<file path="src/rtl/dma_priority_arbiter.sv">
// rtl/dma_priority_arbiter.sv - channel priority arbiter for an 8237A-style DMA controller
//
// Samples the four DREQ pins and merges them with the software request register.
// It applies the mask and the command-register polarity, disable and priority-mode
// bits, then locks a single channel as the granted channel until the timing FSM
// reports the end of service.
//
// Ports:
//   CLK          system clock, rising edge
//   RESET        synchronous active-high reset
//   DREQ         raw channel request pins
//   dreqSense    0 = DREQ active high, 1 = DREQ active low
//   dackSense    0 = DACK active low, 1 = DACK active high
//   rotating     0 = fixed priority (ch0 highest), 1 = rotating priority
//   ctrlDisable  blocks new grants
//   maskReg      per-channel hardware request mask (1 = ignored)
//   swReqWr      one-cycle write strobe for the software request register
//   swReqData    [2] = set/clear value, [1:0] = channel
//   validDACK    acknowledge window from the timing FSM
//   cycleDone    end-of-service pulse from the timing FSM
//   eopDone      terminal count / external EOP on the granted channel
//   VALID_DREQ   one-hot granted request, 0 when idle
//   chSel        granted channel index, holds its value when idle
//   busy         a grant is active
//   DACK         acknowledge pins, polarity per dackSense
//   reqStatus    registered pending-request bits (status register [7:4])

module dma_priority_arbiter #(
  parameter int NUM_CH = 4
) (
  input  logic              CLK,
  input  logic              RESET,
  input  logic [NUM_CH-1:0] DREQ,
  input  logic              dreqSense,
  input  logic              dackSense,
  input  logic              rotating,
  input  logic              ctrlDisable,
  input  logic [NUM_CH-1:0] maskReg,
  input  logic              swReqWr,
  input  logic [2:0]        swReqData,
  input  logic              validDACK,
  input  logic              cycleDone,
  input  logic              eopDone,
  output logic [NUM_CH-1:0] VALID_DREQ,
  output logic [1:0]        chSel,
  output logic              busy,
  output logic [NUM_CH-1:0] DACK,
  output logic [NUM_CH-1:0] reqStatus
);

  typedef enum logic {
    IDLE  = 1'b0,
    GRANT = 1'b1
  } state_t;

  state_t            state;
  logic [NUM_CH-1:0] dreqQ;
  logic [NUM_CH-1:0] swReq;
  logic [1:0]        lowPri;
  logic [NUM_CH-1:0] elig;

  logic [1:0]        start;
  logic [1:0]        idx;
  logic [1:0]        winner;
  logic              found;

  logic [NUM_CH-1:0] swSetMask;
  logic [NUM_CH-1:0] swClrMask;

  // Input sync stage with polarity normalisation: dreqQ is always active high.
  always_ff @(posedge CLK) begin
    if (RESET) begin
      dreqQ <= '0;
    end else begin
      dreqQ <= DREQ ^ {NUM_CH{dreqSense}};
    end
  end

  // Software request register. The EOP clear is applied after the write so a
  // write and a clear landing on the same bit leave it cleared.
  always_comb begin
    swSetMask = '0;
    swClrMask = '0;
    if (swReqWr) begin
      swSetMask[swReqData[1:0]] = 1'b1;
    end
    if (eopDone) begin
      swClrMask[chSel] = 1'b1;
    end
  end

  always_ff @(posedge CLK) begin
    if (RESET) begin
      swReq <= '0;
    end else begin
      if (swReqWr) begin
        swReq <= ((swReq & ~swSetMask) | (swReqData[2] ? swSetMask : '0)) & ~swClrMask;
      end else begin
        swReq <= swReq & ~swClrMask;
      end
    end
  end

  // Software requests bypass the mask.
  assign elig = (dreqQ & ~maskReg) | swReq;

  always_ff @(posedge CLK) begin
    if (RESET) begin
      reqStatus <= '0;
    end else begin
      reqStatus <= elig;
    end
  end

  // Priority search. Fixed mode always starts at ch0; rotating mode starts one
  // above the last serviced channel and wraps. With lowPri at its reset value
  // of 3 both modes give the same order.
  always_comb begin
    start  = rotating ? (lowPri + 2'd1) : 2'd0;
    idx    = '0;
    winner = '0;
    found  = 1'b0;
    for (int i = 0; i < NUM_CH; i++) begin
      idx = start + 2'(i);
      if (!found && elig[idx]) begin
        winner = idx;
        found  = 1'b1;
      end
    end
  end

  // Grant FSM. Once in GRANT, chSel and VALID_DREQ are frozen until cycleDone,
  // regardless of request, mask or disable changes.
  always_ff @(posedge CLK) begin
    if (RESET) begin
      state      <= IDLE;
      VALID_DREQ <= '0;
      chSel      <= '0;
      lowPri     <= 2'd3;
    end else begin
      case (state)
        IDLE: begin
          if (found && !ctrlDisable) begin
            state      <= GRANT;
            chSel      <= winner;
            VALID_DREQ <= NUM_CH'(1) << winner;
          end
        end
        GRANT: begin
          if (cycleDone) begin
            state      <= IDLE;
            VALID_DREQ <= '0;
            if (rotating) begin
              lowPri <= chSel;
            end
          end
        end
        default: begin
          state      <= IDLE;
          VALID_DREQ <= '0;
        end
      endcase
    end
  end

  assign busy = (state == GRANT);

  // Acknowledge is driven only inside the timing FSM's window, then inverted
  // when the pins are active low.
  always_comb begin
    DACK = '0;
    if (validDACK && busy) begin
      DACK = NUM_CH'(1) << chSel;
    end
    DACK = DACK ^ {NUM_CH{~dackSense}};
  end

endmodule

</file>
<file path="config.mk">
export PLATFORM = asap7
export DESIGN_NAME = dma_priority_arbiter
export DESIGN_NICKNAME = d
export VERILOG_FILES = /design/src/rtl/dma_priority_arbiter.sv
export SDC_FILE = /design/constraint.sdc
export NUM_CORES = 1
export LEC_CHECK = 0
export BUFFER_PORTS_ARGS = -buffer_cell BUFx3_ASAP7_75t_R
export CORE_UTILIZATION = 50
export CORNER = TC
export DETAILED_ROUTE_END_ITERATION = 8
export GPL_TIMING_DRIVEN = 0
export PLACE_DENSITY = 0.78
export SLEW_MARGIN = 20
export SYNTH_ARGS = -nofsm -noshare
export SYNTH_HDL_FRONTEND = slang
export SYNTH_SLANG_ARGS = --single-unit
</file>
<file path="constraint.sdc">
# times in ps, capacitances in fF
create_clock -name CLK -period 330 [get_ports CLK]
set_clock_uncertainty 5 [all_clocks]
set_input_delay 0 -clock CLK [delete_from_list [all_inputs] [get_ports CLK]]
set_output_delay 0 -clock CLK [all_outputs]
set_load 1 [all_outputs]
</file>
[After elaboration in Yosys (flattened, before gate mapping)]
Index checks and enable logic that the tools add are counted.
Word-level totals
  bits in registers: 21
  bits of input ports: 21
  output and inout bits: 15
  logic and storage cells: 82
Operators by class
  $add $sub $neg: 4
  order comparisons: 8
  equal/unequal tests: 2
  shift operators: 2
  multiplexer cells: 32
  bitwise logic cells: 13
  reduce and logical (&&, ||, !) cells: 14
Operators by type and width (number)
  $mux W4: 7
  $lt A2 B3 Y1 const B: 6
  $and A4 B4 Y4: 4
  $mux W1: 12
  $not A4 Y4: 3
  $mux W2: 5
  $bmux W1 S2: 4
  $or A4 B4 Y4: 2
  $pmux W4 S2: 1
  $shl A1 B2 Y4 const A: 2
  $xor A4 B4 Y4: 2
  $logic_and A1 B1 Y1: 7
  $add A2 B1 Y2 const B: 2
  $add A2 B2 Y2 const B: 2
  $demux W1 S2: 2
  $ge A2 B1 Y1 const B: 2
  $logic_not A1 Y1: 4
  $ne A2 B2 Y1 const B: 2
  $reduce_and A2 Y1: 2
  $reduce_and A3 Y1: 1
  $not A1 Y1: 2
  $pmux W1 S2: 1

[Logic depth before layout (Yosys ltp)]
Gate-level depths: netlist (run 1).
  depth after elaboration: 18
  mapped depth: 7
  depth with buffers taken out: 6

[Worst setup path before layout (run 1)]
No wires, ideal clock.
  path kind: register -> register
  start: register swReq[3]
  end: register VALID_DREQ[0]
  setup time: 5.7 ps
  arrival time: 270.4 ps
  data required time: 319.3 ps
  slack: 49.0 ps
  stages on the path, launching flop included: 8
  buffers on the path: 1
  clock period less this slack: 281.0 ps
  path through: DFFHQNx1 -> OA21x2 -> BUFx6f -> AO221x1 -> AO32x1 -> OA221x2 -> OA211x2 -> OA21x2
On the way
  word-level cells in the longest chain between the ends: 16
  elaborated cells between the ends (all ways): 29
RTL lines
  start, declared: line 58  | logic [NUM_CH-1:0] swReq;
  start signal, assigned: line 97  | swReq <= ((swReq & ~swSetMask) | (swReqData[2] ? swSetMask : '0)) & ~swClrMask;
  start signal, assigned: line 99  | swReq <= swReq & ~swClrMask;
  $or A4 B4 Y4 *: line 105  | assign elig = (dreqQ & ~maskReg) | swReq;
  $bmux W1 S2: line 125  | if (!found && elig[idx]) begin
  $mux W1 (not written as such): line 125
  $mux W1: line 125
  $logic_not A1 Y1: line 125
  $logic_and A1 B1 Y1: line 125
  $mux W1: line 125
  $logic_not A1 Y1: line 125
  $logic_and A1 B1 Y1: line 125
  $mux W1: line 125
  $logic_not A1 Y1: line 125
  $logic_and A1 B1 Y1: line 125
  $mux W2 or $mux W1 (tied branches): line 125
  $shl A1 B2 Y4 or $logic_and A1 B1 Y1 (tied branches): line 146, 143
  $mux W4 or $ne A2 B2 Y1 (tied branches)
  $pmux W4 S2 or $reduce_and A2 Y1 (tied branches)
  end signal, assigned: line 146  | VALID_DREQ <= NUM_CH'(1) << winner;
  end, declared: line 44  | output logic [NUM_CH-1:0] VALID_DREQ,
Mark *: on every way between the ends. The rest lies on a longest branch, timed or not. The select of a mux whose other input is x is not followed.
A chain may end at the register's enable or synchronous reset.

[Worst setup path after layout (run 1)]
Same ends and word-level chain as after synthesis.

==> results of run 1 <==
==> area by class of cell <==
cell class | count | area share (%)
Multi-Input combinational cell | 120 | 46.24
Sequential cell | 21 | 22.25
Timing Repair Buffer | 66 | 19.33
Tap cell | 46 | 4.873
Inverter | 22 | 3.549
Buffer | 6 | 2.701
Clock buffer | 4 | 1.059
==> logic make-up (layout without fill, tap and decap cells) <==
group / Yosys count / in the layout / synth area share (%)
xor+xnor: 9 / 9 / 7.016
flops: 21 / 21 / 29.77
simple gates: 71 / 71 / 32.67
compound gates: 40 / 40 / 22.18
buf+inv: 28 / 98 / 8.363
==> synth_stat cells (4+ instances only) <==
master     n  area (sq um)
DFFHQNx1  21         6.124
INVx1     21        0.9185
AND2x2    15         1.312
OA21x2    13         1.327
OR3x1     12         1.050
NAND2x1   11        0.9623
AND3x1     9        0.7873
NOR2x1     9        0.7873
AO21x1     7        0.6124
OAI21x1    5        0.5832
XOR2x2     5        0.8019
BUFx6f     4        0.5832
OA211x2    4        0.4666
XNOR2x2    4        0.6415
==> worst min-delay path: stages <==
cell	delay [ps]
BUFx3	15
OR3x1	17
NAND2x1	8
OA211x2	32
==> sequential cells by signal, indices dropped and copies added (netlist names) <==
name and cells:
VALID_DREQ 4, dreqQ 4, reqStatus 4, swReq 4, chSel 2, lowPri 2, busy 1
==> timing repair <==
action,4_1_cts,5_1_grt
hold buffers,31,0
setup buffers,0,0
endpoints found under the hold margin,17,0
endpoints found under the setup margin,0,0
==> worst paths after layout <==
| check | startpoint | to | depth (start not counted) |
|---|---|---|---|
| max | swReq[3]$_SDFF_PP0_ | VALID_DREQ[0]$_SDFFE_PP0P_ | 7 |
| min | swReqData[0] | swReq[0]$_SDFF_PP0_ | 4 |
| max reg2reg | swReq[3]$_SDFF_PP0_ | VALID_DREQ[0]$_SDFFE_PP0P_ | 7 |
| min reg2reg | VALID_DREQ[3]$_SDFFE_PP0P_ | VALID_DREQ[3]$_SDFFE_PP0P_ | 2 |
==> per-layer routing <==
metal | routed length (um) | GRT usage, % | share of wire (%) | vias up
M5 | 25 | 3.403 | 5.6 | 0
M2 | 145 | 16.60 | 33 | 907
M4 | 49 | 3.181 | 11 | 23
M1 | - | - | - | 723
M3 | 222 | 18.06 | 50 | 138
M6 | 0 | 0 | 0 | 0
M7 | 0 | 0 | 0 | -
==> power groups by stage <==
stage          Sequential [mW]  Combinational, mW  Clock [mW]
4_1_cts                 0.0854             0.0713      0.0355
6_report                0.0854             0.0718      0.0352
5_1_grt                 0.0857             0.0748      0.0375
2_1_floorplan           0.0883             0.0458           0
3_5_place_dp            0.0888             0.0642           0
3_3_place_gp            0.0886             0.0631           0
==> placed cells by master (no fill, tap or decap), drive strengths merged, types with 7 or more instances in the layout <==
master   n
BUF     76
INV     22
DFFHQN  21
AND2    17
OA21    13
OR3     12
NAND2   12
AND3     9
NOR2     9
AO21     7
==> results.md, run 1 <==
- Mapped Nets: 190
- Setup slack after layout: approximately 29 ps
- Max Cap Violations: 0
- Mapped Area: between 20 and 25 sq um
- Final worst path period share: 91.23%
- Prevailing post-synth register cell: DFFHQNx1
- Die Wd: between 8 and 9 um
- Max Fclk: between 3000 and 4000 MHz
- Synthesis-to-layout area growth: 33.81%
- Worst EP arrival: 344 ps
- Clk root buf: BUFx2
- RSZ-0062 raised after global routing: no
- Max rail drop VDD: ~0.0023 V
- CP Capture Type: register
- Initial DRC count: 27
- Core Region: 39.57 sq um
- Clock Latency Late Sink: ~47 ps
- Sequential Power Share: approximately 44%
- First-pass GRT wire length: between 700 and 800 um
- Worst reg2reg setup slack: 29 ps
- Psw: slightly below 60 uW
- Cell area after placement: roughly 25 sq um
- Final Total Pwr: a little under 200 uW
- Clock network power share: 18.3%
- Final hold slack: between 1 and 1.5 ps
- Power Internal: 134.3 uW
- Cell variety after synth: 32
- FF+latch area: between 6 and 7 sq um
- Fraction of registers with async set/reset: 0%
- Pre-CTS setup slack: around 36 ps
- TNS Setup: 0 ps
- Final setup viols: 0
- I/O pins: 36
- First-pass DRT Iterations: 4
- Post-placement cell count: 250
- Number of cell rows: 23
- CP startpoint kind: register
- Seq/Total Area, Yosys: 29.77%
- CTS Buf Count: 3
- Largest net degree at the start of global routing: 12
- Inserted Diodes: 0
- CP max FO: 9
- #FFs+latches synth: 21
- PwrDens: between 6000 and 7000 nW/um^2
- Final HPWL DP: roughly 340 um
- Die Y: around 8.4 um
- Leakage Power: 26.48 nW
- Global Route Usage Sum: between 8 and 9%
- Worst EP required: 373 ps
- Vias in the first global route: around 1,800
- Min-delay worst type: in2reg
- Fraction of layout cells with a size suffix above 1: 52.30%
- Post-DR vias/cell: around 6.3
- Antenna Nets Post-Route: 0
- WS Path Type: reg2reg
- CTS Buffer Depth: 2
- Number of standard cells after synthesis: ~170
- Status: finished, final reports clean
- CP max stage delay: about 70 ps
- DR WL/cell: 1.554 um
- Clock transition at path regs: approximately 35 ps
- # DRC: 0
- Routability cong.: between 0.5 and 0.6
- Grt ovf: 0
- Gate power share: 37.3%
- Via Count: ~1,800
- Syn avg cell area: between 0.1 and 0.15 sq um
- Multi-input combinational cell area: 12.73 sq um
- Top cell family by delay on the critical path: compound AO/OA/AOI/OAI gates
- Filler Cell Count: around 210
- CP bufs+invs: 1
- CTS sink count: 21
- Worst path cell trace: OA21x2, BUFx6f, AO221x1, AO32x1, OA221x2, OA211x2, OA21x2
- Worst slew pin tran: 71.43 ps
- Cell mode on critical path: OA21x2
- CTS tree: done
- H-tree depth: 1
- Non-filler instance count after layout: 285
- Final nets: approximately 260
- Final Max Tran Viols: 0
- Routed Wire Length: 443 um
- Post-CTS Resized: 0
- Port Buffers: 35
- DIE AREA: a little over 70 sq um
- Initial Util: about 52%
- Sw frac: just over 30%
- Util after Layout: between 60% and 70%
- Final hold violations: 0
- Warnings, synthesis: 1
- Post-route cell area: between 20 and 30 sq um
- Slowest cell on crit path: DFFHQNx1
- Max-slew headroom: ~78%
- Fin crit period: ~300 ps
No activity file was read; power rests on OpenSTA's default activity.
==> run 2, diff against run 1 <==
- PLACE_DENSITY: 0.78 -> default
- PLACE_DENSITY_LB_ADDON: default -> 0.3
==> run 2 against run 1 <==
Compared with the run above:
- combinational power decreased by 0.6%
- first-iteration DRC count unchanged
- design area down 0.26%
- critical endpoint unchanged
- register-to-register slack worse by 3 ps
- non-clock buffer count decreased by 1
- die area did not move
- sequential share of layout area increased by 0.059 points
- critical path type unchanged
- power is essentially flat
- largest cell class unchanged
- cell count fell by 0.35%
- largest power group unchanged
==> results.md, run 2 (synthesis gave the netlist of run 1 again) <==
- CP Capture Type: register
- Grt ovf: 0
- Worst path cell trace: OA21x2, BUFx6f, AO221x1, AO32x1, OA221x2, OA211x2, OA21x2
- Initial DRC count: 27
- Post-route cell area: about 27 sq um
- Setup slack after layout: 25.99 ps
- GR peak layer: M3
- Psw: 58.07 uW
- Final hold violations: 0
- Grt M4 use: 3.001%
- CTS Buffer Depth: 2
- Largest net degree at the start of global routing: 12
- TNS Setup: 0 ps
- Commonest non-fill, non-tap cell in the layout: BUFx3
- CP max stage delay: just over 70 ps
- Via Count: between 1,500 and 2,000
- Util after Layout: a little over two thirds
- Worst EP arrival: approximately 350 ps
- Die Wd: about 8.4 um
- Fin crit period: 304.0 ps
- CP max FO: 9
- Clock Latency Late Sink: 48 ps
- Worst EP required: roughly 370 ps
- Port Buffers: 35
- CTS Buf Count: 3
- H-tree depth: 1
- DIE AREA: approximately 70 sq um
- Antenna Nets Post-Route: 0
- Cell mode on critical path: OA21x2
- Vias in the first global route: between 1,500 and 2,000
- Inserted Diodes: 0
- Commonest cells after routing, fill and taps aside: BUFx3 (36), BUFx2 (35), DFFHQNx1 (21), INVx1 (21), AND2x2 (15)
- Die Y: between 8 and 9 um
- RSZ-0062 raised after global routing: no
- Gate power share: 37.2%
- # DRC: 0
- Leakage Power: ~26 nW
- Sw frac: between 30% and 40%
- Global Route Usage Sum: around 8.1%
- Fraction of layout cells with a size suffix above 1: 52.10%
- Core Region: approximately 40 sq um
- Final HPWL DP: about 330 um
- First-pass GRT wire length: approximately 740 um
- Clock network power share: roughly 18%
- Max-slew headroom: between 70 and 80%
- DR WL/cell: 1.521 um
- Initial Util: about half
- Cell area after placement: around 25 sq um
- Final setup viols: 0
- Power Internal: ~130 uW
- Worst slew pin tran: approximately 69 ps
- Max rail drop VDD: 0.002527 V
- Final nets: 260
- Max Fclk: ~3300 MHz
- Final Max Tran Viols: 0
- Slowest cell on crit path: DFFHQNx1
- Final worst path period share: between 90% and 100%
- CTS sink count: 21
- GRT M3 Usage: between 15 and 20%
- Synthesis-to-layout area growth: 33.45%
- First-pass DRT Iterations: 2
- Post-DR vias/cell: approximately 6.4
- CTS tree: done
- Routability cong.: 0.5244
- Clk root buf: BUFx2
- PwrDens: ~7000 nW/um^2
- Max Cap Violations: 0
- Status: finished, final reports clean
- CP startpoint kind: register
- Min-delay worst type: in2reg
- Clock transition at path regs: 38 ps
- Pre-CTS setup slack: approximately 36 ps
- GR M2 Demand/Resource: ~17%
- Number of cell rows: 23
- WS Path Type: reg2reg
- Sequential Power Share: approximately 44%
- Filler Cell Count: ~210
- I/O pins: 36
- Routed Wire Length: 432 um
## run 2: changes by cell type in the layout (fill, tap and decap cells not counted), sizes merged
cell	before	now
BUF	76	75
## run 2: layout make-up
type                            count  area [sq um]  area share, %
Tap cell                           46         1.341          4.886
Inverter                           22        0.9769          3.558
Buffer                              6        0.7436          2.708
Timing Repair Buffer               65         5.249          19.12
Clock buffer                        4        0.2916          1.062
Multi-Input combinational cell    120         12.73          46.36
Sequential cell                    21         6.124          22.30
## run 2: stage by stage
step                hold slack (ps)  power (mW)  instances
finish                       0.7615      0.1923        284
global route                  1.877      0.1979        284
CTS                           1.970      0.1919        284
detailed placement            21.02      0.1528        250
global placement              20.73      0.1516        250
floorplan                     2.281      0.1341        169
## run 2: per-layer routing
layer  routed length [um]  part of all wire (%)  up-vias
M1                      -                     -      721
M2                    155                    36      955
M3                    217                    50      131
M4                     43                    10       20
M5                     17                   3.9        0
M6                      0                     0        0
M7                      0                     0        -
## run 2: worst max-delay path, delay by kind of cell, from the launching register on
kind,cells,cell delay [ps]
flip-flops,1,72
AO/OA/AOI/OAI,6,204
buffers and inverters,1,21
## run 2: worst paths after layout
| path | startpoint | endpoint | slack (ps) | depth (start not counted) |
|---|---|---|---|---|
| worst max-delay path | swReq[3]$_SDFF_PP0_ | VALID_DREQ[0]$_SDFFE_PP0P_ | 26 | 7 |
| worst min-delay path | swReqData[0] | swReq[0]$_SDFF_PP0_ | 0.8 | 4 |
| worst max register to register | swReq[3]$_SDFF_PP0_ | VALID_DREQ[0]$_SDFFE_PP0P_ | 26 | 7 |
| worst min register to register | VALID_DREQ[2]$_SDFFE_PP0P_ | VALID_DREQ[2]$_SDFFE_PP0P_ | 63 | 2 |
## run 2: power groups by stage
stage	clock network, mW	logic, mW	registers, mW
6_report	0.0354	0.0714	0.0854
5_1_grt	0.0377	0.0745	0.0857
4_1_cts	0.0355	0.0711	0.0854
3_5_place_dp	0	0.0640	0.0888
3_3_place_gp	0	0.0630	0.0886
2_1_floorplan	0	0.0458	0.0883
## run 2: repair_timing
action / in CTS / in global routing
setup buffers: 0 / 0
endpoints found under the hold margin: 17 / 0
hold buffers: 30 / 0
resized for setup: 0 / 0
==> run 3, diff against run 2 <==
- CORE_UTILIZATION: 50 -> 55
==> run 3 against run 2 <==
Compared with the run above:
- sequential power about the same
- global-route usage increased by 0.12 points
- wire length decreased by 1.9%
- power decreased by 0.28%
- die area decreased by 7.0%
- cell count decreased by 0.35%
- largest cell class unchanged
==> results.md, run 3 (synthesis gave the netlist of run 1 again) <==
- First-pass DRT Iterations: 4
- Final nets: approximately 260
- Final worst path period share: just over 90%
- # DRC: 0
- Final Total Pwr: ~190 uW
- Slowest cell on crit path: DFFHQNx1
- CTS sink count: 21
- Routability cong.: 0.5311
- First-pass GRT wire length: a little over 700 um
- Critical Path End: VALID_DREQ[0]$_SDFFE_PP0P_
- Global Route Usage Sum: 8.262%
- Inserted Diodes: 0
- Leakage Power: roughly 26 nW
- Min-delay worst type: in2reg
- Filler Cell Count: around 180
- Routed Wire Length: 424 um
- I/O pins: 36
- RSZ-0062 raised after global routing: no
- Post-DR vias/cell: between 6 and 7
- Initial Util: 57.26%
- Worst EP required: about 370 ps
- Status: finished, final reports clean
- FF+latch area: 6.124 sq um
- Initial DRC count: 13
- Fraction of layout cells with a size suffix above 1: a little over half
- Clock Latency Late Sink: between 40 and 50 ps
- CP max FO: 9
- Final setup viols: 0
- Worst reg2reg setup slack: between 20 and 25 ps
- CP Capture Type: register
- H-tree depth: 1
- Cell mode on critical path: OA21x2
- Synthesis-to-layout area growth: 33.52%
- Via Count: between 1,500 and 2,000
- CP startpoint kind: register
- Final HPWL DP: ~320 um
- CTS Buf Count: 3
- DR WL/cell: roughly 1.5 um
- Largest net degree at the start of global routing: 12
- Cell area after placement: 24.92 sq um
- Max-slew headroom: between 70% and 80%
- Max Cap Violations: 0
- Port Buffers: 35
- Final Max Tran Viols: 0
- Antenna Nets Post-Route: 0
- CTS tree: done
- Post-CTS Resized: 0
- Postcts setup bufs: 0
- Multi-input combinational cell area: 12.73 sq um
- Grt ovf: 0
- R2R Path Start: swReq[3]$_SDFF_PP0_
- Commonest cells after routing, fill and taps aside: BUFx2 (36), BUFx3 (36), DFFHQNx1 (21), INVx1 (21), AND2x2 (15)
- WS Path Type: reg2reg
- Clock transition at path regs: approximately 36 ps
- Die Y: just over 8 um
- Number of hold buffers added after cts: 30
- Core Region: around 36 sq um
- Vias in the first global route: between 1,500 and 2,000
- CP bufs+invs: 1
- CP startpoint: swReq[3]$_SDFF_PP0_
- Worst EP arrival: ~350 ps
- CTS Buffer Depth: 2
- Worst slew pin tran: 73.31 ps
- Worst reg2reg path endpoint: VALID_DREQ[0]$_SDFFE_PP0P_
- Fin crit period: approximately 300 ps
- Levels on crit path: 7
- DIE AREA: between 60 and 70 sq um
- Top cell family by delay on the critical path: compound AO/OA/AOI/OAI gates
- Final hold violations: 0
- Final hold slack: around 1.5 ps
- CP max stage delay: a little over 70 ps
- TNS Setup: 0 ps
- Die Wd: roughly 8.1 um
- Number of cell rows: 22
- Worst R2R Path Depth: 7
- Post-route cell area: roughly 27 sq um
- Max Fclk: 3276 MHz
- Worst path cell trace: OA21x2, BUFx6f, AO221x1, AO32x1, OA221x2, OA211x2, OA21x2
- Clk root buf: BUFx2
- PwrDens: ~7000 nW/um^2
- Max rail drop VDD: between 0.002 and 0.0025 V
run 3: final cells by class:
cell class              count  area share, %
multi-input cells         120          46.34
flip-flops and latches     21          22.29
repair buffers             66          19.37
well taps                  44          4.671
inverters                  22          3.556
plain buffers               6          2.707
clock buffers               4          1.062
run 3: per-layer routing:
metal	global-route usage, %	part of all wire (%)	wire length [um]
M2	16.80	35	148
M3	17.52	50	213
M4	3.308	11	45
M5	2.490	3.8	16
M6	0	0	0
M7	0	0	0
run 3: power by group:
group          switching (mW)  total [mW]  internal (mW)
logic                  0.0313      0.0715         0.0401
clock network          0.0224      0.0349         0.0124
registers             0.00362      0.0854         0.0818
run 3: worst min-delay path by stage:
stage                 start                       to  slack (ps)  cells past startpoint
3_5_place_dp          RESET      swReq[1]$_SDFF_PP0_          21                      3
3_3_place_gp          RESET      swReq[1]$_SDFF_PP0_          20                      3
4_1_cts        swReqData[0]      swReq[0]$_SDFF_PP0_        0.08                      4
5_1_grt          maskReg[2]  reqStatus[2]$_SDFF_PP0_           2                      4
6_report         maskReg[2]  reqStatus[2]$_SDFF_PP0_           1                      4
2_1_floorplan         RESET      swReq[1]$_SDFF_PP0_           2                      2
run 3: stage by stage:
| stage | util, % | instances | worst slack, ps |
|---|---|---|---|
| final | 76.46 | 283 | 24.71 |
| after CTS | 76.26 | 282 | 27.38 |
| after global routing | 76.46 | 283 | 20.36 |
| after global placement | 69.36 | 248 | 37.20 |
| after floorplan | - | 169 | 48.97 |
| after detailed placement | 69.36 | 248 | 33.71 |
run 3: worst reg2reg max path: cells and delay by family (launching register included):
kind	cells	stage delay, ps
buffers and inverters	1	21
AO/OA/AOI/OAI	6	206
flip-flops	1	72
